The PDK used here is IHP SG13G2 with a modified .lib file: the timing, capacitance and power values were changed, while the .lef, .gds and wire RC files are unchanged. All results below are for the modified .lib, and differ from what the original PDK gives.

[config.mk]
export PLATFORM = ihp-sg13g2
export DESIGN_NAME = mem_port_arbiter
export DESIGN_NICKNAME = d
export VERILOG_FILES = /design/src/rtl/mem_port_arbiter.sv
export SDC_FILE = /design/constraint.sdc
export NUM_CORES = 1
export LEC_CHECK = 0
export BUFFER_PORTS_ARGS = -buffer_cell sg13g2_buf_4
export CORE_MARGIN = 22
export CORE_UTILIZATION = 40
export DETAILED_ROUTE_END_ITERATION = 8
export GPL_TIMING_DRIVEN = 0
export LIB_FILES = /design/modified/sg13g2_stdcell_typ_1p20V_25C.lib
export PLACE_DENSITY = 0.65
export SYNTH_ARGS = -nofsm -noshare
export SYNTH_HDL_FRONTEND = slang
export SYNTH_SLANG_ARGS = --single-unit
export TNS_END_PERCENT = 100
[constraint.sdc]
create_clock -name clock -period 1.77 [get_ports clock]
set_input_delay 0.0885 -clock clock [delete_from_list [all_inputs] [get_ports clock]]
set_output_delay 0.0885 -clock clock [all_outputs]
set_load 0.005 [all_outputs]
[src/rtl/mem_port_arbiter.sv]
// mem_port_arbiter: shares one block-memory port between the icache and the
// dcache. Transfers are serialised, ties are granted round-robin, and every
// memory address carries a region bit (0 = instruction, 1 = data) on top.
module mem_port_arbiter #(
    parameter int BLK_AW = 6,
    parameter int BLK_W  = 128
) (
    input  logic              clock,
    input  logic              reset,
    // icache side
    input  logic              i_read,
    input  logic [BLK_AW-1:0] i_address,
    output logic [BLK_W-1:0]  i_readdata,
    output logic              i_busywait,
    // dcache side
    input  logic              d_read,
    input  logic              d_write,
    input  logic [BLK_AW-1:0] d_address,
    input  logic [BLK_W-1:0]  d_writedata,
    output logic [BLK_W-1:0]  d_readdata,
    output logic              d_busywait,
    // memory side
    output logic              mem_read,
    output logic              mem_write,
    output logic [BLK_AW:0]   mem_address,
    output logic [BLK_W-1:0]  mem_writedata,
    input  logic [BLK_W-1:0]  mem_readdata,
    input  logic              mem_busywait
);

    typedef enum logic [1:0] {
        IDLE    = 2'd0,
        GRANT_I = 2'd1,
        GRANT_D = 2'd2
    } state_t;

    state_t            state_q, state_d;
    logic              last_grant_q, last_grant_d;   // 0 = icache, 1 = dcache
    logic              started_q, started_d;
    logic [BLK_AW-1:0] addr_q, addr_d;
    logic [BLK_W-1:0]  wdata_q, wdata_d;
    logic              write_q, write_d;
    logic [BLK_W-1:0]  i_hold_q, i_hold_d;
    logic [BLK_W-1:0]  d_hold_q, d_hold_d;

    logic i_req;
    logic d_req;
    logic granted;
    logic done;
    logic i_done;
    logic d_done;
    logic pick_d;

    // A dcache read+write together is treated as a write, so either strobe is a request.
    assign i_req   = i_read;
    assign d_req   = d_read | d_write;
    assign granted = (state_q != IDLE);

    // Memory raises busywait one edge after the strobe, so the first grant cycle
    // never completes. Reset aborts the transfer, so it also suppresses delivery.
    assign done   = granted && started_q && !mem_busywait && !reset;
    assign i_done = done && (state_q == GRANT_I);
    assign d_done = done && (state_q == GRANT_D);

    // On a tie the requester that was not granted last time wins.
    assign pick_d = d_req && (!i_req || !last_grant_q);

    // Next-state logic: arbitration in IDLE, completion tracking in the grant states.
    always_comb begin
        // NOTE: every variable gets its default first so no path leaves one
        // unassigned, which would otherwise infer a latch.
        state_d      = state_q;
        last_grant_d = last_grant_q;
        started_d    = started_q;
        addr_d       = addr_q;
        wdata_d      = wdata_q;
        write_d      = write_q;
        i_hold_d     = i_hold_q;
        d_hold_d     = d_hold_q;

        case (state_q)
            IDLE: begin
                if (i_req || d_req) begin
                    state_d      = pick_d ? GRANT_D : GRANT_I;
                    last_grant_d = pick_d;
                    started_d    = 1'b0;
                    addr_d       = pick_d ? d_address : i_address;
                    wdata_d      = pick_d ? d_writedata : '0;
                    write_d      = pick_d && d_write;
                end
            end
            GRANT_I, GRANT_D: begin
                started_d = 1'b1;
                if (i_done) begin
                    i_hold_d = mem_readdata;
                end
                if (d_done && !write_q) begin
                    d_hold_d = mem_readdata;
                end
                if (done) begin
                    // Always pass through IDLE so the requester can drop its strobe.
                    state_d = IDLE;
                end
            end
            default: state_d = IDLE;
        endcase
    end

    // Control state and delivered-data holds, cleared by synchronous reset.
    always_ff @(posedge clock) begin
        // NOTE: sequential state uses non-blocking assignments so every register
        // samples the pre-edge values regardless of statement order.
        if (reset) begin
            state_q      <= IDLE;
            last_grant_q <= 1'b1;
            started_q    <= 1'b0;
            i_hold_q     <= '0;
            d_hold_q     <= '0;
        end else begin
            state_q      <= state_d;
            last_grant_q <= last_grant_d;
            started_q    <= started_d;
            i_hold_q     <= i_hold_d;
            d_hold_q     <= d_hold_d;
        end
    end

    // Latched transfer descriptor for the current owner.
    always_ff @(posedge clock) begin
        // NOTE: these are deliberately not reset: they are only observed in a
        // grant state, which can only be entered after IDLE has loaded them.
        addr_q  <= addr_d;
        wdata_q <= wdata_d;
        write_q <= write_d;
    end

    // Memory strobes, per-cache stalls and returned blocks.
    always_comb begin
        mem_read      = granted && !write_q;
        mem_write     = granted && write_q;
        mem_address   = '0;
        mem_writedata = '0;
        if (granted) begin
            mem_address   = {(state_q == GRANT_D), addr_q};
            mem_writedata = wdata_q;
        end

        i_busywait = i_req && !i_done;
        d_busywait = d_req && !d_done;

        i_readdata = i_done ? mem_readdata : i_hold_q;
        d_readdata = (d_done && !write_q) ? mem_readdata : d_hold_q;
    end

endmodule

[ihp-sg13g2_excerpts/config.mk]
# From ihp-sg13g2/config.mk (excerpt)
# A value set with ?= is a default, which the design's own settings replace.
export DONT_USE_CELLS += \
sg13g2_lgcp_1 \
sg13g2_sighold \
sg13g2_slgcp_1 \
sg13g2_dfrbp_2
export MIN_ROUTING_LAYER    ?= Metal2
export MAX_ROUTING_LAYER    ?= Metal5
[ihp-sg13g2_excerpts/tech.lef]
# From ihp-sg13g2/lef/sg13g2_tech.lef (excerpt)
LAYER Metal2
  TYPE ROUTING ;
  DIRECTION VERTICAL ;
  PITCH 0.48 ;
  WIDTH 0.20 ;
END Metal2
LAYER Metal3
  TYPE ROUTING ;
  DIRECTION HORIZONTAL ;
  PITCH 0.42 ;
  WIDTH 0.20 ;
END Metal3
LAYER Metal4
  TYPE ROUTING ;
  DIRECTION VERTICAL ;
  PITCH 0.48 ;
  WIDTH 0.20 ;
END Metal4
LAYER Metal5
  TYPE ROUTING ;
  DIRECTION HORIZONTAL ;
  PITCH 0.42 ;
  WIDTH 0.20 ;
END Metal5
# From ihp-sg13g2/lef/sg13g2_stdcell.lef (excerpt)
SITE CoreSite
  CLASS CORE ;
  SIZE 0.48 BY 3.78 ;
END CoreSite
[ihp-sg13g2_excerpts/setRC.tcl]
# From ihp-sg13g2/setRC.tcl (excerpt)
# kohm/um and pF/um, for estimates until the routed wires are extracted.
set_layer_rc -layer Metal2 -resistance 2.53519E-03 -capacitance 1.69121E-04
set_layer_rc -layer Metal3 -resistance 1.54329E-03 -capacitance 1.82832E-04
set_layer_rc -layer Metal4 -resistance 6.31424E-04 -capacitance 1.66454E-04
set_layer_rc -layer Metal5 -resistance 6.84051E-04 -capacitance 8.57431E-05
set_wire_rc -signal -resistance 2.07259E-03 -capacitance 1.73072E-04
set_wire_rc -clock -resistance 2.48603E-03 -capacitance 1.44812E-04
[ihp-sg13g2_excerpts/modified/cells.lib]
/* Modified .lib (not the original IHP SG13G2 values) */
/* An excerpt, not the whole library; the values are the modified ones that the flow read. Cells:
   for some kinds of gate, the type with the most total area after synthesis of the first run. It
   also covers part of the worst setup path after synthesis of the first run. Some of that path's
   arcs have their delay table, with only the index points near the path's slews and loads. Where
   several tables fit an arc's edges, the slowest sets its delay; tables that set no delay on this
   path are left out. The other tables are samples, cut to their first index points. Everything else
   is left out. */
/* /design/modified/sg13g2_stdcell_typ_1p20V_25C.lib (modified) */
library (sg13g2_stdcell_typ_1p20V_25C) {
  delay_model : table_lookup;
  capacitive_load_unit (1,pf);
  leakage_power_unit : "1pW";
  time_unit : "1ns";
  voltage_unit : "1V";
  nom_voltage : 1.2;
  power_lut_template (POWER_7x7ds1) {
    variable_1 : input_transition_time;
    variable_2 : total_output_net_capacitance;
  }
  lu_table_template (TIMING_DELAY_7x7ds1) {
    variable_1 : input_net_transition;
    variable_2 : total_output_net_capacitance;
  }
  power_lut_template (passive_POWER_7x1ds1) {
    variable_1 : input_transition_time;
  }
  cell (sg13g2_a22oi_1) {
    area : 10.8486;
    cell_leakage_power : 168.027;
    pin (Y) {
      direction : "output";
      function : "!((A1*A2)+(B1*B2))";
      timing () {
        related_pin : "A1";
        timing_sense : negative_unate;
        timing_type : combinational;
        cell_rise (TIMING_DELAY_7x7ds1) {
          index_1 ("0.0186, 0.0966");
          index_2 ("0.001, 0.0234, 0.039");
          values ( \
            "0.0356897, 0.122463, 0.181989", \
            "0.0541385, 0.144445, 0.204217" \
          );
        }
      }
    }
    pin (A1) {
      direction : "input";
      capacitance : 0.00313465;
    }
    pin (A2) {
      direction : "input";
      capacitance : 0.00312665;
    }
    pin (B1) {
      direction : "input";
      capacitance : 0.00306825;
    }
    pin (B2) {
      direction : "input";
      capacitance : 0.00304554;
    }
  }
  cell (sg13g2_and3_1) {
    area : 12.7008;
    cell_leakage_power : 149.595;
    pin (X) {
      direction : "output";
      function : "(A*B*C)";
      timing () {
        related_pin : "A";
        timing_sense : positive_unate;
        timing_type : combinational;
        cell_rise (TIMING_DELAY_7x7ds1) {
          index_1 ("0.0186, 0.0966");
          index_2 ("0.001, 0.0234");
          values ( \
            "0.0872034, 0.160543", \
            "0.118049, 0.191883" \
          );
        }
      }
    }
    pin (A) {
      direction : "input";
      capacitance : 0.00375287;
    }
    pin (B) {
      direction : "input";
      capacitance : 0.00372133;
    }
    pin (C) {
      direction : "input";
      capacitance : 0.00373327;
    }
  }
  cell (sg13g2_buf_1) {
    area : 7.2576;
    cell_leakage_power : 140.103;
    pin (X) {
      direction : "output";
      function : "A";
    }
    pin (A) {
      direction : "input";
      capacitance : 0.00305558;
    }
  }
  cell (sg13g2_buf_4) {
    area : 14.5152;
    pin (X) {
      direction : "output";
      function : "A";
      timing () {
        related_pin : "A";
        timing_sense : positive_unate;
        timing_type : combinational;
        cell_rise (TIMING_DELAY_7x7ds1) {
          index_1 ("0.0966, 0.174");
          index_2 ("0.0936, 0.156");
          values ( \
            "0.143909, 0.177192", \
            "0.168214, 0.201368" \
          );
        }
      }
    }
    pin (A) {
      direction : "input";
      capacitance : 0.0049979;
    }
  }
  cell (sg13g2_buf_8) {
    area : 23.5872;
    pin (X) {
      direction : "output";
      function : "A";
      timing () {
        related_pin : "A";
        timing_sense : positive_unate;
        timing_type : combinational;
        cell_rise (TIMING_DELAY_7x7ds1) {
          index_1 ("0.0966, 0.174, 0.3294");
          index_2 ("0.001, 0.1872");
          values ( \
            "0.0711957, 0.127448", \
            "0.0898898, 0.147635", \
            "0.116921, 0.178058" \
          );
        }
      }
    }
    pin (A) {
      direction : "input";
      capacitance : 0.0115638;
    }
  }
  cell (sg13g2_dfrbpq_1) {
    area : 48.9888;
    cell_leakage_power : 510.516;
    pin (Q) {
      direction : "output";
      function : "IQ";
      timing () {
        related_pin : "CLK";
        timing_sense : non_unate;
        timing_type : rising_edge;
        cell_rise (TIMING_DELAY_7x7ds1) {
          index_1 ("0.0186, 0.0966, 0.174");
          index_2 ("0.001, 0.0234");
          values ( \
            "0.0797191, 0.112994", \
            "0.0988803, 0.132448", \
            "0.111972, 0.145478" \
          );
        }
      }
    }
    pin (CLK) {
      direction : "input";
      capacitance : 0.00321283;
      internal_power () {
        rise_power (passive_POWER_7x1ds1) {
          index_1 ("0.0186, 0.0966");
          values ( \
            "0.00927931, 0.00895482" \
          );
        }
      }
    }
    pin (D) {
      direction : "input";
      capacitance : 0.00164676;
    }
    pin (RESET_B) {
      direction : "input";
      capacitance : 0.00590053;
    }
    ff (IQ,IQN) {
      clear : "RESET_B'";
      clocked_on : "CLK";
      next_state : "D";
    }
  }
  cell (sg13g2_inv_1) {
    area : 5.4432;
    cell_leakage_power : 54.1828;
    pin (Y) {
      direction : "output";
      function : "!(A)";
      timing () {
        related_pin : "A";
        timing_sense : negative_unate;
        timing_type : combinational;
        cell_rise (TIMING_DELAY_7x7ds1) {
          index_1 ("0.0186, 0.0966");
          index_2 ("0.001, 0.0234");
          values ( \
            "0.0111049, 0.0458443", \
            "0.02151, 0.0687847" \
          );
        }
      }
    }
    pin (A) {
      direction : "input";
      capacitance : 0.00344094;
    }
  }
  cell (sg13g2_mux2_1) {
    area : 18.144;
    cell_leakage_power : 152.73;
    pin (X) {
      direction : "output";
      function : "(!S*A0)+(S*A1)";
      timing () {
        related_pin : "S";
        timing_sense : negative_unate;
        timing_type : combinational;
        when : "(A0 * !A1)";
        cell_fall (TIMING_DELAY_7x7ds1) {
          index_1 ("0.0186, 0.0966, 0.174");
          index_2 ("0.001, 0.0234, 0.039");
          values ( \
            "0.0720756, 0.106436, 0.125222", \
            "0.0894358, 0.123758, 0.142608", \
            "0.100498, 0.13476, 0.153687" \
          );
        }
      }
      internal_power () {
        related_pin : "S";
        rise_power (POWER_7x7ds1) {
          index_1 ("0.0186, 0.0966, 0.174");
          index_2 ("0.001, 0.0234, 0.039");
          values ( \
            "0.0084414, 0.00879535, 0.00882093", \
            "0.00835645, 0.00869246, 0.00874677", \
            "0.00832743, 0.0085976, 0.00865489" \
          );
        }
      }
    }
    pin (A0) {
      direction : "input";
      capacitance : 0.00378155;
    }
    pin (A1) {
      direction : "input";
      capacitance : 0.00392307;
    }
    pin (S) {
      direction : "input";
      capacitance : 0.00686842;
    }
  }
  cell (sg13g2_nand2_1) {
    area : 7.2576;
    cell_leakage_power : 56.0595;
    pin (Y) {
      direction : "output";
      function : "!(A*B)";
    }
    pin (A) {
      direction : "input";
      capacitance : 0.00375171;
    }
    pin (B) {
      direction : "input";
      capacitance : 0.00387156;
    }
  }
  cell (sg13g2_nand2b_2) {
    area : 14.5152;
    pin (Y) {
      direction : "output";
      function : "!(!A_N*B)";
      timing () {
        related_pin : "A_N";
        timing_sense : positive_unate;
        timing_type : combinational;
        cell_fall (TIMING_DELAY_7x7ds1) {
          index_1 ("0.0186, 0.0966");
          index_2 ("0.001, 0.0468");
          values ( \
            "0.074108, 0.165645", \
            "0.107701, 0.199435" \
          );
        }
      }
    }
    pin (A_N) {
      direction : "input";
      capacitance : 0.00285958;
    }
    pin (B) {
      direction : "input";
      capacitance : 0.00730036;
    }
  }
  cell (sg13g2_nor2b_1) {
    area : 9.072;
    cell_leakage_power : 138.073;
    pin (Y) {
      direction : "output";
      function : "!(A+!B_N)";
      timing () {
        related_pin : "B_N";
        timing_sense : positive_unate;
        timing_type : combinational;
        cell_fall (TIMING_DELAY_7x7ds1) {
          index_1 ("0.0186, 0.0966");
          index_2 ("0.001, 0.0234");
          values ( \
            "0.0453751, 0.0869476", \
            "0.0710893, 0.113571" \
          );
        }
      }
      internal_power () {
        related_pin : "B_N";
        rise_power (POWER_7x7ds1) {
          index_1 ("0.0186, 0.0966");
          index_2 ("0.001, 0.0234, 0.039");
          values ( \
            "0.00436584, 0.0045332, 0.00452125", \
            "0.00426615, 0.00448037, 0.00457411" \
          );
        }
      }
    }
    pin (A) {
      direction : "input";
      capacitance : 0.00368358;
    }
    pin (B_N) {
      direction : "input";
      capacitance : 0.00285507;
    }
  }
  cell (sg13g2_nor4_2) {
    area : 21.7728;
    pin (Y) {
      direction : "output";
      function : "!(A+B+C+D)";
      timing () {
        related_pin : "D";
        timing_sense : negative_unate;
        timing_type : combinational;
        cell_rise (TIMING_DELAY_7x7ds1) {
          index_1 ("0.0186, 0.0966");
          index_2 ("0.001, 0.0468");
          values ( \
            "0.0479447, 0.261734", \
            "0.0666336, 0.281459" \
          );
        }
      }
    }
    pin (A) {
      direction : "input";
      capacitance : 0.00725619;
    }
    pin (B) {
      direction : "input";
      capacitance : 0.00720362;
    }
    pin (C) {
      direction : "input";
      capacitance : 0.0071468;
    }
    pin (D) {
      direction : "input";
      capacitance : 0.0069728;
    }
  }
  cell (sg13g2_o21ai_1) {
    area : 9.072;
    cell_leakage_power : 79.7832;
    pin (Y) {
      direction : "output";
      function : "!((A1+A2)*B1)";
      timing () {
        related_pin : "A1";
        timing_sense : negative_unate;
        timing_type : combinational;
        cell_rise (TIMING_DELAY_7x7ds1) {
          index_1 ("0.0186, 0.0966");
          index_2 ("0.001, 0.0234, 0.039");
          values ( \
            "0.0407733, 0.136412, 0.2019", \
            "0.0581625, 0.15618, 0.22184" \
          );
        }
      }
    }
    pin (A1) {
      direction : "input";
      capacitance : 0.00380985;
    }
    pin (A2) {
      direction : "input";
      capacitance : 0.00377488;
    }
    pin (B1) {
      direction : "input";
      capacitance : 0.00362688;
    }
  }
  cell (sg13g2_or2_1) {
    area : 9.072;
    cell_leakage_power : 121.789;
    pin (X) {
      direction : "output";
      function : "(A+B)";
      timing () {
        related_pin : "A";
        timing_sense : positive_unate;
        timing_type : combinational;
        cell_rise (TIMING_DELAY_7x7ds1) {
          index_1 ("0.0186, 0.0966");
          index_2 ("0.001, 0.0234");
          values ( \
            "0.038893, 0.0844153", \
            "0.064536, 0.110419" \
          );
        }
      }
    }
    pin (A) {
      direction : "input";
      capacitance : 0.00333281;
    }
    pin (B) {
      direction : "input";
      capacitance : 0.00310111;
    }
  }
  cell (sg13g2_tiehi) {
    area : 7.2576;
    cell_leakage_power : 55.7435;
    pin (L_HI) {
      direction : "output";
      function : "1";
    }
  }
  cell (sg13g2_xor2_1) {
    area : 14.5152;
    cell_leakage_power : 129.372;
    pin (X) {
      direction : "output";
      function : "(A^B)";
      timing () {
        related_pin : "A";
        timing_sense : non_unate;
        timing_type : combinational;
        cell_rise (TIMING_DELAY_7x7ds1) {
          index_1 ("0.0186, 0.0966, 0.174");
          index_2 ("0.001, 0.0234");
          values ( \
            "0.0293631, 0.0953335", \
            "0.0436698, 0.111883", \
            "0.052425, 0.125815" \
          );
        }
      }
    }
    pin (A) {
      direction : "input";
      capacitance : 0.00810083;
    }
    pin (B) {
      direction : "input";
      capacitance : 0.00724121;
    }
  }
}
# results with the modified .lib
# The excerpt's cells in the synthesized netlist of the first run
# cell_type n total_area_um2
set synth_cells_by_type {}
lappend synth_cells_by_type {dfrbpq_1 395 19350.6}
lappend synth_cells_by_type {mux2_1 256 4644.9}
lappend synth_cells_by_type {nor2b_1 392 3556.2}
lappend synth_cells_by_type {a22oi_1 128 1388.6}
lappend synth_cells_by_type {inv_1 130 707.6}
lappend synth_cells_by_type {buf_1 69 500.8}
lappend synth_cells_by_type {buf_8 12 283.0}
lappend synth_cells_by_type {nand2_1 15 108.9}
lappend synth_cells_by_type {buf_4 3 43.5}
lappend synth_cells_by_type {nor4_2 2 43.5}
lappend synth_cells_by_type {or2_1 2 18.1}
lappend synth_cells_by_type {nand2b_2 1 14.5}
lappend synth_cells_by_type {xor2_1 1 14.5}
lappend synth_cells_by_type {and3_1 1 12.7}
lappend synth_cells_by_type {o21ai_1 1 9.1}
lappend synth_cells_by_type {tiehi 1 7.3}
lappend synth_cells_by_type {{types not in the excerpt (9)} 50 460.9}
lappend synth_cells_by_type {{all cells} 1459 31164.7}

# Slew, load and delay along the worst setup path after synthesis of the first run
# No wires, ideal clock.
dict set report synth_path_start {
  path_type {in2reg}
  port_arrival_ns 0.0885
}
# cell_type arc edges in_slew_ns output_load_pF arc_delay_ns out_arrival_ns
set synth_path_arcs {}
lappend synth_path_arcs {nand2b_2 {A_N to Y} {fall to fall} 0.0000 0.0245 0.1130 0.2015}
lappend synth_path_arcs {nor4_2 {D to Y} {fall to rise} 0.0752 0.0140 0.1225 0.3240}
lappend synth_path_arcs {buf_4 {A to X} {rise to rise} 0.1395 0.1176 0.1701 0.4941}
lappend synth_path_arcs {buf_8 {A to X} {rise to rise} 0.1003 0.0693 0.0927 0.5868}
lappend synth_path_arcs {mux2_1 {S to X} {rise to fall} 0.0382 0.0078 0.0869 0.6737}
lappend synth_path_arcs {nor2b_1 {B_N to Y} {fall to fall} 0.0252 0.0017 0.0488 0.7225}
dict set report synth_path_end {
  t_arrival_ns 0.7225
  required_time_ns 1.7090
  path_slack_ns 0.9866
}

# results with the modified .lib
==> results.json, run 1 <==
{
  "fin_skew_ns": 0.00627,
  "syn2layout_area_growth_pct": 66.3,
  "crit_chain": "nand2b_1, nor4_2, buf_2, buf_2, buf_2, buf_1, mux2_1, buf_4",
  "clk_pin_slew_ns": 0.02,
  "relSlewSlack_pct": 87.7,
  "slew_viol_final": 0,
  "track_usage_pct": 12.7,
  "synthXorXnorAreaFrac_pct": 0.0466,
  "grt_max_degree": 9,
  "numClockSinks": 395,
  "nNetsFinal": 3228,
  "die-area_um2": 104000,
  "synth_mux_area_share_pct": 14.9,
  "min_path_cells": 4,
  "via_count": 15215,
  "fmax_ghz": 0.628,
  "finalHoldWorstSlack_ns": 0.131,
  "rrSetupSlack_ns": 0.39,
  "power_mw": 22.6,
  "timing.critical_path.mode_cell": "buf_2",
  "slowest_delay_ns": 0.23,
  "intPower_mw": 17.3,
  "tapCellCount": 0,
  "std_cell_rows": 73,
  "rsz0062_at_grt": "no",
  "timing.rr.start": "state_q[1]",
  "drcViolationCount": 0,
  "cts_tree": "built",
  "peakVddDrop_mv": 6.88,
  "synth_top_area_share_pct": 62.1,
  "fin_crit_sh_pct": 90.0,
  "io_buffers": 667,
  "place_congestion": 0.679,
  "htree_levels": 3,
  "total_leakage_power_nw": 2150,
  "seqCellArea_um2": 19400,
  "via_per_inst": 5.14,
  "synth_area_leaders": "dfrbpq_1 (62%), mux2_1 (15%), nor2b_1 (11%)",
  "antenna_found_initial": 3,
  "wl_per_cell_um": 35.0,
  "layout_min_cycle_time_ns": 1.59,
  "critPathRequiredTime_ns": 1.68,
  "finalSetupViolCount": 0,
  "yosysSeqAreaShare_pct": 62.1,
  "synth_area_per_cell_um2": 21.4,
  "dpl.hpwl_um": 84800,
  "synth-seq-cells": 395,
  "yosysWarnings": 1,
  "ys_types": 25,
  "worst_setup_path_start_kind": "register",
  "seqPwrFrac_pct": 50.4,
  "syn_area_um2": 31200,
  "hold_viol": 0,
  "clkLatencyLatePin_ns": 0.23,
  "swShare_pct": 23.5,
  "hp-start": "mem_busywait",
  "dr.first_iter.drc_count": 793,
  "clock_path_buffers": 3,
  "dpl_worst_slack_ns": -0.0354,
  "clkPwrFrac_pct": 34.1,
  "syn-instance-count": 1459,
  "hold_path_end": "state_q[1]",
  "grt_pass1_vias": 16459,
  "end_kind": "output pin",
  "crit_buf_inv": 5,
  "synth.largest_area_cell": "dfrbpq_1",
  "antenna_left": 0,
  "synthSimpleGateAreaFrac_pct": 12.8,
  "power_frac_comb_pct": 15.5,
  "die_w_um": 323,
  "status": "completed",
  "critPathArrivalTime_ns": 1.50,
  "initial_utilization_pct": 40.5,
  "grt-ovfl-total": 0,
  "cts_made_buffers": 59,
  "max_cap_viol_count": 0,
  "cp_slowest_cell": "buf_1",
  "power.density_nw_per_um2": 436,
  "hold_class": "in -> reg",
  "reg2regPathDepth": 9,
  "drt_wl_total_um": 104000,
  "synth_comb_area_leader": "multiplexers",
  "drive_above_1_share_pct": 26.3,
  "multi_input_area_um2": 10100,
  "path_delay_family": "buffers and inverters",
  "firstDrtPassIters": 5,
  "switchingPower_mw": 5.31,
  "fp.dieH_um": 323,
  "grt_pass1_wl_um": 144000,
  "critPathMaxFanout": 8,
  "criticalPathCategory": "reg -> out",
  "drv_fanout": 0,
  "root_buffer": "buf_16",
  "synth-compound-area-share_pct": 4.61,
  "nFillCells": 3407,
  "setup_ws_ns": 0.177,
  "coreArea_um2": 77000,
  "timing.rr.end": "addr_q[2]",
  "tightest_slew_ns": 0.308,
  "ioPinCount": 669
}
[power by group through the flow]
stage	Sequential, mW	Clock, mW	Combinational, mW
after floorplan	11.3	0	1.40
after global placement	11.4	0	2.79
after detailed placement	11.4	0	2.99
after CTS	11.4	7.78	3.43
after global routing	11.4	8.06	3.76
final	11.4	7.69	3.50
[metrics by stage]
| stage | setup TNS, ns | utilization [%] | instances | instance area, µm² |
|---|---|---|---|---|
| after floorplan | 0 | - | 1853 | 34000 |
| after global placement | 0 | 56.8 | 2520 | 43700 |
| after detailed placement | -0.263 | 57.8 | 2624 | 44500 |
| after CTS | 0 | 67.3 | 2959 | 51800 |
| after global routing | 0 | 67.4 | 2962 | 51800 |
| final | 0 | 67.4 | 2962 | 51800 |
[cells in the final DEF, fill, tap and decap left out]
cell	Yosys	routed
a21o_1	1	1
a21oi_1	3	3
a22oi_1	128	128
and3_1	1	1
antennanp	0	3
buf_1	69	169
buf_16	0	65
buf_2	22	26
buf_4	3	670
buf_8	12	12
dfrbpq_1	395	395
dlygate4sd3_1	0	269
inv_1	130	130
inv_4	0	1
mux2_1	256	256
nand2_1	15	15
nand2b_1	2	2
nand2b_2	1	1
nand3_1	8	8
nand3b_1	1	1
nand4_1	6	6
nor2_1	6	6
nor2b_1	392	392
nor3_1	1	1
nor4_2	2	2
o21ai_1	1	1
or2_1	2	2
tiehi	1	395
xor2_1	1	1
[kinds of logic (layout without fill, tap and decap cells)]
logic type / count (synthesis) / count (layout)
AND/OR/NAND/NOR: 437 / 437
flip-flops: 395 / 395
multiplexers: 256 / 256
buffers and inverters: 236 / 1342
XOR/XNOR: 1 / 1
AO/OA/AOI/OAI: 133 / 133
other: 1 / 398
[synthesized netlist by cell type]
| cell type | instances |
|---|---|
| xor2_1 | 1 |
| tiehi | 1 |
| nand4_1 | 6 |
| mux2_1 | 256 |
| a21o_1 | 1 |
| a22oi_1 | 128 |
| and3_1 | 1 |
| buf_8 | 12 |
| nand2b_1 | 2 |
| buf_2 | 22 |
| dfrbpq_1 | 395 |
| nand3b_1 | 1 |
| inv_1 | 130 |
| o21ai_1 | 1 |
| nor2_1 | 6 |
| or2_1 | 2 |
| nor3_1 | 1 |
| nand2_1 | 15 |
| nor4_2 | 2 |
| nand3_1 | 8 |
| a21oi_1 | 3 |
| buf_4 | 3 |
| buf_1 | 69 |
| nand2b_2 | 1 |
| nor2b_1 | 392 |
[registers in the layout (all words and copies together), names as in the netlist]
| register | cells |
|---|---|
| d_hold_q | 128 |
| i_hold_q | 128 |
| wdata_q | 128 |
| addr_q | 6 |
| state_q | 2 |
| last_grant_q | 1 |
| started_q | 1 |
| write_q | 1 |
[worst max path at each step]
stage | startpoint | end | slack (ns) | depth (start not counted)
CTS | started_q | i_readdata[113] | 0.08 | 8
global route | reset | d_readdata[75] | 0.0001 | 10
global placement | reset | d_readdata[117] | 0.47 | 7
detailed placement | reset | d_readdata[111] | -0.04 | 10
floorplan | mem_busywait | i_hold_q[100] | 0.99 | 6
finish | state_q[1] | d_readdata[36] | 0.18 | 8
[per-layer routing]
metal	vias to the layer above	global-route usage [%]	routed length, µm
Metal5	-	0.0990	278
Metal4	9	0.491	2810
Metal3	355	21.2	48400
Metal2	7113	30.0	52300
Metal1	7738	-	-
[timing repair]
action,4_1_cts,5_1_grt
hold buffers,269,0
hold endpoints to repair,386,0
endpoints found under the setup margin,102,0
resized for setup,4,0
setup buffers,0,0
[cell type report]
cell class                      count  area share, %
Sequential cell                   395           37.3
Clock buffer                       65           5.69
Inverter                          130           1.36
Antenna cell                        3         0.0315
Timing Repair Buffer             1040           28.6
Buffer                            106           1.98
Multi-Input combinational cell    827           19.4
Tie cell                          395           5.53
Clock inverter                      1         0.0210
[worst min-delay path, stage by stage]
cell	delay (ns)
buf_4	0.05
nand2b_2	0.10
a21oi_1	0.05
nor2_1	0.04
Note: power is estimated with default switching activity, not from simulation.
==> run 2: changes to the inputs <==
--- a/config.mk
+++ b/config.mk
@@ -8,8 +8,8 @@
 export BUFFER_PORTS_ARGS = -buffer_cell sg13g2_buf_4
 export CORE_MARGIN = 22
 export CORE_UTILIZATION = 40
+export CTS_CLUSTER_DIAMETER = 40
 export DETAILED_ROUTE_END_ITERATION = 8
-export GPL_TIMING_DRIVEN = 0
 export LIB_FILES = /design/modified/sg13g2_stdcell_typ_1p20V_25C.lib
 export PLACE_DENSITY = 0.65
 export SYNTH_ARGS = -nofsm -noshare
# results with the modified .lib
==> run 2 against run 1 <==
Compared with the run above:
- the run now ends with fanout limit unresolved
- first-iteration DRC count shrank 10%
- core utilization grew 4.3 points
- cell count grew 3.0%
- flip-flop and latch count is the same
- clock skew grew 0.0063 ns
- setup slack gained 0.10 ns
- sequential power is essentially flat
- power grew 31%
- register-to-register slack gained 0.05 ns
- routed wire length shrank 3.2%
- critical path type unchanged
- largest cell class unchanged
- largest power group is now the clock network
- highest routed layer is now Metal4
==> results.json, run 2 (synthesis results as in run 1) <==
{
  "status": "finished, violations left",
  "violations": "fanout limit",
  "initial_utilization_pct": 40.5,
  "end_kind": "output pin",
  "finalSetupViolCount": 0,
  "cts_tree": "built",
  "fin_crit_sh_pct": 84.1,
  "drive_above_1_share_pct": 28.2,
  "slew_viol_final": 0,
  "crit_buf_inv": 6,
  "dpl.hpwl_um": 79200,
  "critPathArrivalTime_ns": 1.40,
  "firstDrtPassIters": 5,
  "dr.first_iter.drc_count": 710,
  "die-area_um2": 104000,
  "hold_viol": 0,
  "critPathMaxFanout": 8,
  "rsz0062_at_grt": "no",
  "tapCellCount": 0,
  "wl_per_cell_um": 32.9,
  "syn2layout_area_growth_pct": 76.8,
  "die_w_um": 323,
  "drv_fanout": 1,
  "critPathRequiredTime_ns": 1.68,
  "via_per_inst": 5.02,
  "relSlewSlack_pct": 85.6,
  "fp.dieH_um": 323,
  "timing.critical_path.mode_cell": "buf_1",
  "fmax_ghz": 0.672,
  "multi_input_area_um2": 10100,
  "coreArea_um2": 77000,
  "cp_slowest_cell": "nor2_1",
  "seqCellArea_um2": 19400,
  "cts_resized": 0,
  "path_depth": 8,
  "criticalPathCategory": "reg -> out",
  "antenna_left": 0,
  "min_path_cells": 4,
  "std_cell_rows": 73,
  "timing.rr.end": "addr_q[1]",
  "drt_wl_total_um": 100000,
  "nFillCells": 3098,
  "worst_setup_path_start_kind": "register",
  "grt-ovfl-total": 0,
  "grt_pass1_vias": 16711,
  "reg2regPathDepth": 7,
  "timing.rr.start": "state_q[1]",
  "clock_path_buffers": 3,
  "reg_top3": "d_hold_q: 128 flops, i_hold_q: 128 flops, wdata_q: 128 flops",
  "fin_skew_ns": 0.0126,
  "peakVddDrop_mv": 9.42,
  "io_buffers": 668,
  "path_delay_family": "buffers and inverters",
  "fin_area_um2": 55100,
  "drcViolationCount": 0,
  "tightest_slew_ns": 0.360,
  "power.density_nw_per_um2": 536,
  "hp-start": "i_read",
  "cts_setup_buffers": 0,
  "max_cap_viol_count": 0,
  "finalSetupTns_ns": 0,
  "antenna_found_initial": 2,
  "via_count": 15326,
  "ioPinCount": 669,
  "placed_area_um2": 43900,
  "layout_min_cycle_time_ns": 1.49,
  "total_leakage_power_nw": 2090,
  "hold_path_end": "state_q[0]",
  "layout_commonest_cell": "buf_4",
  "rrSetupSlack_ns": 0.44,
  "mostFrequentLayoutCells": "buf_4 (669), dfrbpq_1 (395), tiehi (395)",
  "nNetsFinal": 3242,
  "place_congestion": 0.670,
  "grt_pass1_wl_um": 142000,
  "numClockSinks": 395,
  "slowest_delay_ns": 0.16,
  "clk_pin_slew_ns": 0.02,
  "finalHoldWorstSlack_ns": 0.0645,
  "htree_levels": 4,
  "crit_chain": "nor2_1, buf_1, buf_1, buf_1, buf_1, buf_1, nor2b_1, buf_4",
  "hold_class": "in -> reg",
  "clkLatencyLatePin_ns": 0.28,
  "track_usage_pct": 12.4,
  "cts_made_buffers": 114,
  "grt_max_degree": 17,
  "root_buffer": "buf_16"
}
run 2: cell count changes in the layout (fill, tap and decap cells not counted), sizes merged:
cell / delta
antennanp: -1
dlygate4sd3: +2
buf: +41
inv: +47
run 2: through the flow:
stage / setup WS, ns / power, mW / utilization (%) / cells
after floorplan: 0.987 / 12.7 / - / 1853
after global placement: 0.595 / 14.2 / 57.1 / 2581
after detailed placement: 0.552 / 14.3 / 57.1 / 2581
after CTS: 0.216 / 29.5 / 71.6 / 3049
after global routing: 0.123 / 30.3 / 71.6 / 3051
final: 0.281 / 29.6 / 71.6 / 3051
run 2: area by class of cell:
| class | instances | share of cell area, % |
|---|---|---|
| Antenna cell | 2 | 0.0198 |
| Clock buffer | 149 | 11.5 |
| Clock inverter | 48 | 0.737 |
| Inverter | 130 | 1.28 |
| Multi-Input combinational cell | 827 | 18.3 |
| Sequential cell | 395 | 35.1 |
| Tie cell | 395 | 5.20 |
| Timing Repair Buffer | 1105 | 27.9 |
run 2: worst min-delay path, stage by stage:
cell,delay (ns)
buf_4,0.06
buf_1,0.09
nand3_1,0.04
a21oi_1,0.03
run 2: per-layer routing:
layer / GRT usage [%] / routed length (µm)
Metal2: 29.6 / 51500
Metal3: 20.5 / 46600
Metal4: 0.450 / 2290
Metal5: 0 / 0
run 2: report_power, final:
part           total (mW)  switching [mW]  internal, mW
Sequential           11.4           0.322          11.1
Clock                14.8            5.10          9.70
Combinational        3.36            1.71          1.65
Total                29.6            7.13          22.4
run 2: worst max-delay path by stage:
| stage | slack [ns] | start | endpoint |
|---|---|---|---|
| 6_report | 0.28 | state_q[1] | mem_writedata[26] |
| 3_5_place_dp | 0.55 | state_q[1] | mem_writedata[26] |
| 2_1_floorplan | 0.99 | mem_busywait | i_hold_q[100] |
| 3_3_place_gp | 0.60 | mem_busywait | i_readdata[79] |
| 5_1_grt | 0.12 | state_q[1] | mem_writedata[20] |
| 4_1_cts | 0.22 | state_q[1] | mem_writedata[26] |
run 2: what timing repair did:
item,CTS,global route
hold buffers,271,0
endpoints found under the setup margin,0,0
hold endpoints to repair,395,0
==> run 3: changes to the inputs <==
==> constraint.sdc (replaced) <==
create_clock -name clock -period 1.4 [get_ports clock]
set_input_delay 0.07 -clock clock [delete_from_list [all_inputs] [get_ports clock]]
set_output_delay 0.07 -clock clock [all_outputs]
set_load 0.005 [all_outputs]
# results with the modified .lib
==> run 3 against run 2 <==
Compared with the run above:
- the run still ends with fanout limit unresolved
- global-route usage decreased by 0.11 points
- hold slack better by 0.0020 ns
- routed wire length decreased by 0.21%
- power up 20%
- clock power rose by 13%
- clock-buffer cell count fell by 19
- register-to-register slack worse by 0.28 ns
==> results.json, run 3 (synthesis results as in run 1) <==
{
  "io_buffers": 668,
  "fin_area_um2": 54500,
  "die-area_um2": 104000,
  "seqPwrFrac_pct": 40.8,
  "firstDrtPassIters": 5,
  "cp_slowest_cell": "dlygate4sd3_1",
  "place_congestion": 0.670,
  "slew_viol_final": 0,
  "grt_util_metal4_pct": 0.582,
  "fp.dieH_um": 323,
  "reg2regPathDepth": 7,
  "seqCellArea_um2": 19400,
  "critPathArrivalTime_ns": 1.49,
  "mostFrequentLayoutCells": "buf_4 (670), dfrbpq_1 (395), tiehi (395)",
  "clkLatencyLatePin_ns": 0.27,
  "crit_chain": "dlygate4sd3_1, buf_4, or2_1, o21ai_1, buf_1, buf_1, nand2_1, nand3_1, dlygate4sd3_1",
  "min_path_cells": 4,
  "antenna_found_initial": 5,
  "die_w_um": 323,
  "fin_skew_ns": 0.00828,
  "fmax_ghz": 0.781,
  "htree_levels": 4,
  "swShare_pct": 24.0,
  "ioPinCount": 669,
  "fin_crit_sh_pct": 91.4,
  "end_kind": "register",
  "power_frac_comb_pct": 12.1,
  "nNetsFinal": 3243,
  "peakVddDrop_mv": 15.0,
  "finalSetupTns_ns": 0,
  "tapCellCount": 0,
  "hp-start": "mem_busywait",
  "dpl.hpwl_um": 79000,
  "rrSetupSlack_ns": 0.16,
  "grt_pass1_vias": 16700,
  "multi_input_area_um2": 10100,
  "drcViolationCount": 0,
  "initial_utilization_pct": 40.5,
  "status": "finished, violations left",
  "syn2layout_area_growth_pct": 74.7,
  "std_cell_rows": 73,
  "rsz0062_at_grt": "no",
  "timing.rr.start": "state_q[1]",
  "dr.first_iter.drc_count": 826,
  "clk_pin_slew_ns": 0.02,
  "finalSetupViolCount": 0,
  "total_leakage_power_nw": 2090,
  "layout_commonest_cell": "buf_4",
  "hold_viol": 0,
  "crit_buf_inv": 5,
  "root_buffer": "buf_16",
  "violations": "fanout limit",
  "via_per_inst": 5.04,
  "power.density_nw_per_um2": 650,
  "numClockSinks": 395,
  "hold_path_end": "state_q[1]",
  "antenna_left": 0,
  "grt_use_metal2_pct": 29.0,
  "switchingPower_mw": 8.48,
  "grt-ovfl-total": 0,
  "slowest_delay_ns": 0.30,
  "worst_setup_path_start_kind": "input pin",
  "dp_cells": 2590,
  "final_cells": 3044,
  "drive_above_1_share_pct": 28.6,
  "hold_class": "in -> reg",
  "coreArea_um2": 77000,
  "timing.rr.end": "addr_q[0]",
  "grt_pass1_wl_um": 141000,
  "criticalPathCategory": "in -> reg",
  "reg_top3": "d_hold_q: 128 flops, i_hold_q: 128 flops, wdata_q: 128 flops",
  "drv_fanout": 1,
  "nFillCells": 3187,
  "post-route-util_pct": 70.8,
  "track_usage_pct": 12.3,
  "cts_made_buffers": 106,
  "relSlewSlack_pct": 86.5,
  "critPathRequiredTime_ns": 1.61,
  "placed_area_um2": 44000,
  "grt_max_degree": 17,
  "tightest_slew_ns": 0.339,
  "critPathMaxFanout": 8,
  "drt_wl_total_um": 100000,
  "path_delay_family": "buffers and inverters",
  "via_count": 15344,
  "clock_path_buffers": 3,
  "cts_tree": "built",
  "layout_min_cycle_time_ns": 1.28,
  "max_cap_viol_count": 0,
  "grt.busiest_layer": "Metal2",
  "wl_per_cell_um": 32.9,
  "intPower_mw": 26.9,
  "grt_util_metal3_pct": 20.3,
  "clkPwrFrac_pct": 47.1
}
==> run 3: worst register-to-register path, stage by stage, from the launching register on <==
cell and delay, ns:
dfrbpq_1 0.11, nor2_1 0.12, and3_1 0.31, buf_1 0.11
buf_1 0.13, nand2_1 0.08, nand3_1 0.04, dlygate4sd3_1 0.29
==> run 3: worst max path at each step <==
stage / startpoint / endpoint / slack [ns] / depth (start not counted)
2_1_floorplan: mem_busywait / i_hold_q[100] / 0.64 / 6
3_3_place_gp: mem_busywait / d_readdata[120] / 0.33 / 8
3_5_place_dp: mem_busywait / d_readdata[117] / 0.32 / 8
4_1_cts: state_q[1] / mem_writedata[67] / 0.01 / 7
5_1_grt: state_q[1] / d_readdata[32] / 0.002 / 7
6_report: d_write / addr_q[2] / 0.12 / 9
==> run 3: metrics by stage <==
stage | power (mW) | hold slack, ns | setup slack [ns]
floorplan | 16.1 | 0.143 | 0.635
global placement | 18.0 | 0.151 | 0.328
detailed placement | 18.0 | 0.154 | 0.316
CTS | 35.2 | 0.0191 | 0.0120
global route | 36.3 | 0.0115 | 0.00230
finish | 35.4 | 0.0665 | 0.120
==> run 3: layer usage <==
layer	wire length (µm)	vias up
Metal5	458	-
Metal2	50600	7135
Metal1	-	7838
Metal4	3130	16
Metal3	46100	355
==> run 3: power by group through the flow <==
stage / Clock (mW) / Combinational (mW) / Sequential, mW
finish: 16.7 / 4.28 / 14.4
global route: 17.2 / 4.59 / 14.5
CTS: 16.7 / 4.11 / 14.4
detailed placement: 0 / 3.56 / 14.5
global placement: 0 / 3.51 / 14.5
floorplan: 0 / 1.78 / 14.3
==> run 3: layout make-up <==
class | instances | share of cell area, %
Antenna cell | 5 | 0.0500
Clock buffer | 130 | 10.2
Clock inverter | 48 | 0.653
Inverter | 130 | 1.30
Multi-Input combinational cell | 827 | 18.5
Sequential cell | 395 | 35.5
Tie cell | 395 | 5.26
Timing Repair Buffer | 1114 | 28.5
==> run 3: timing repair <==
item                                   4_1_cts  5_1_grt
hold buffers                               271        0
endpoints found under the hold margin      392        0
setup endpoints to repair                    0       85
setup buffers                                0        0
gates resized for setup                      0       13
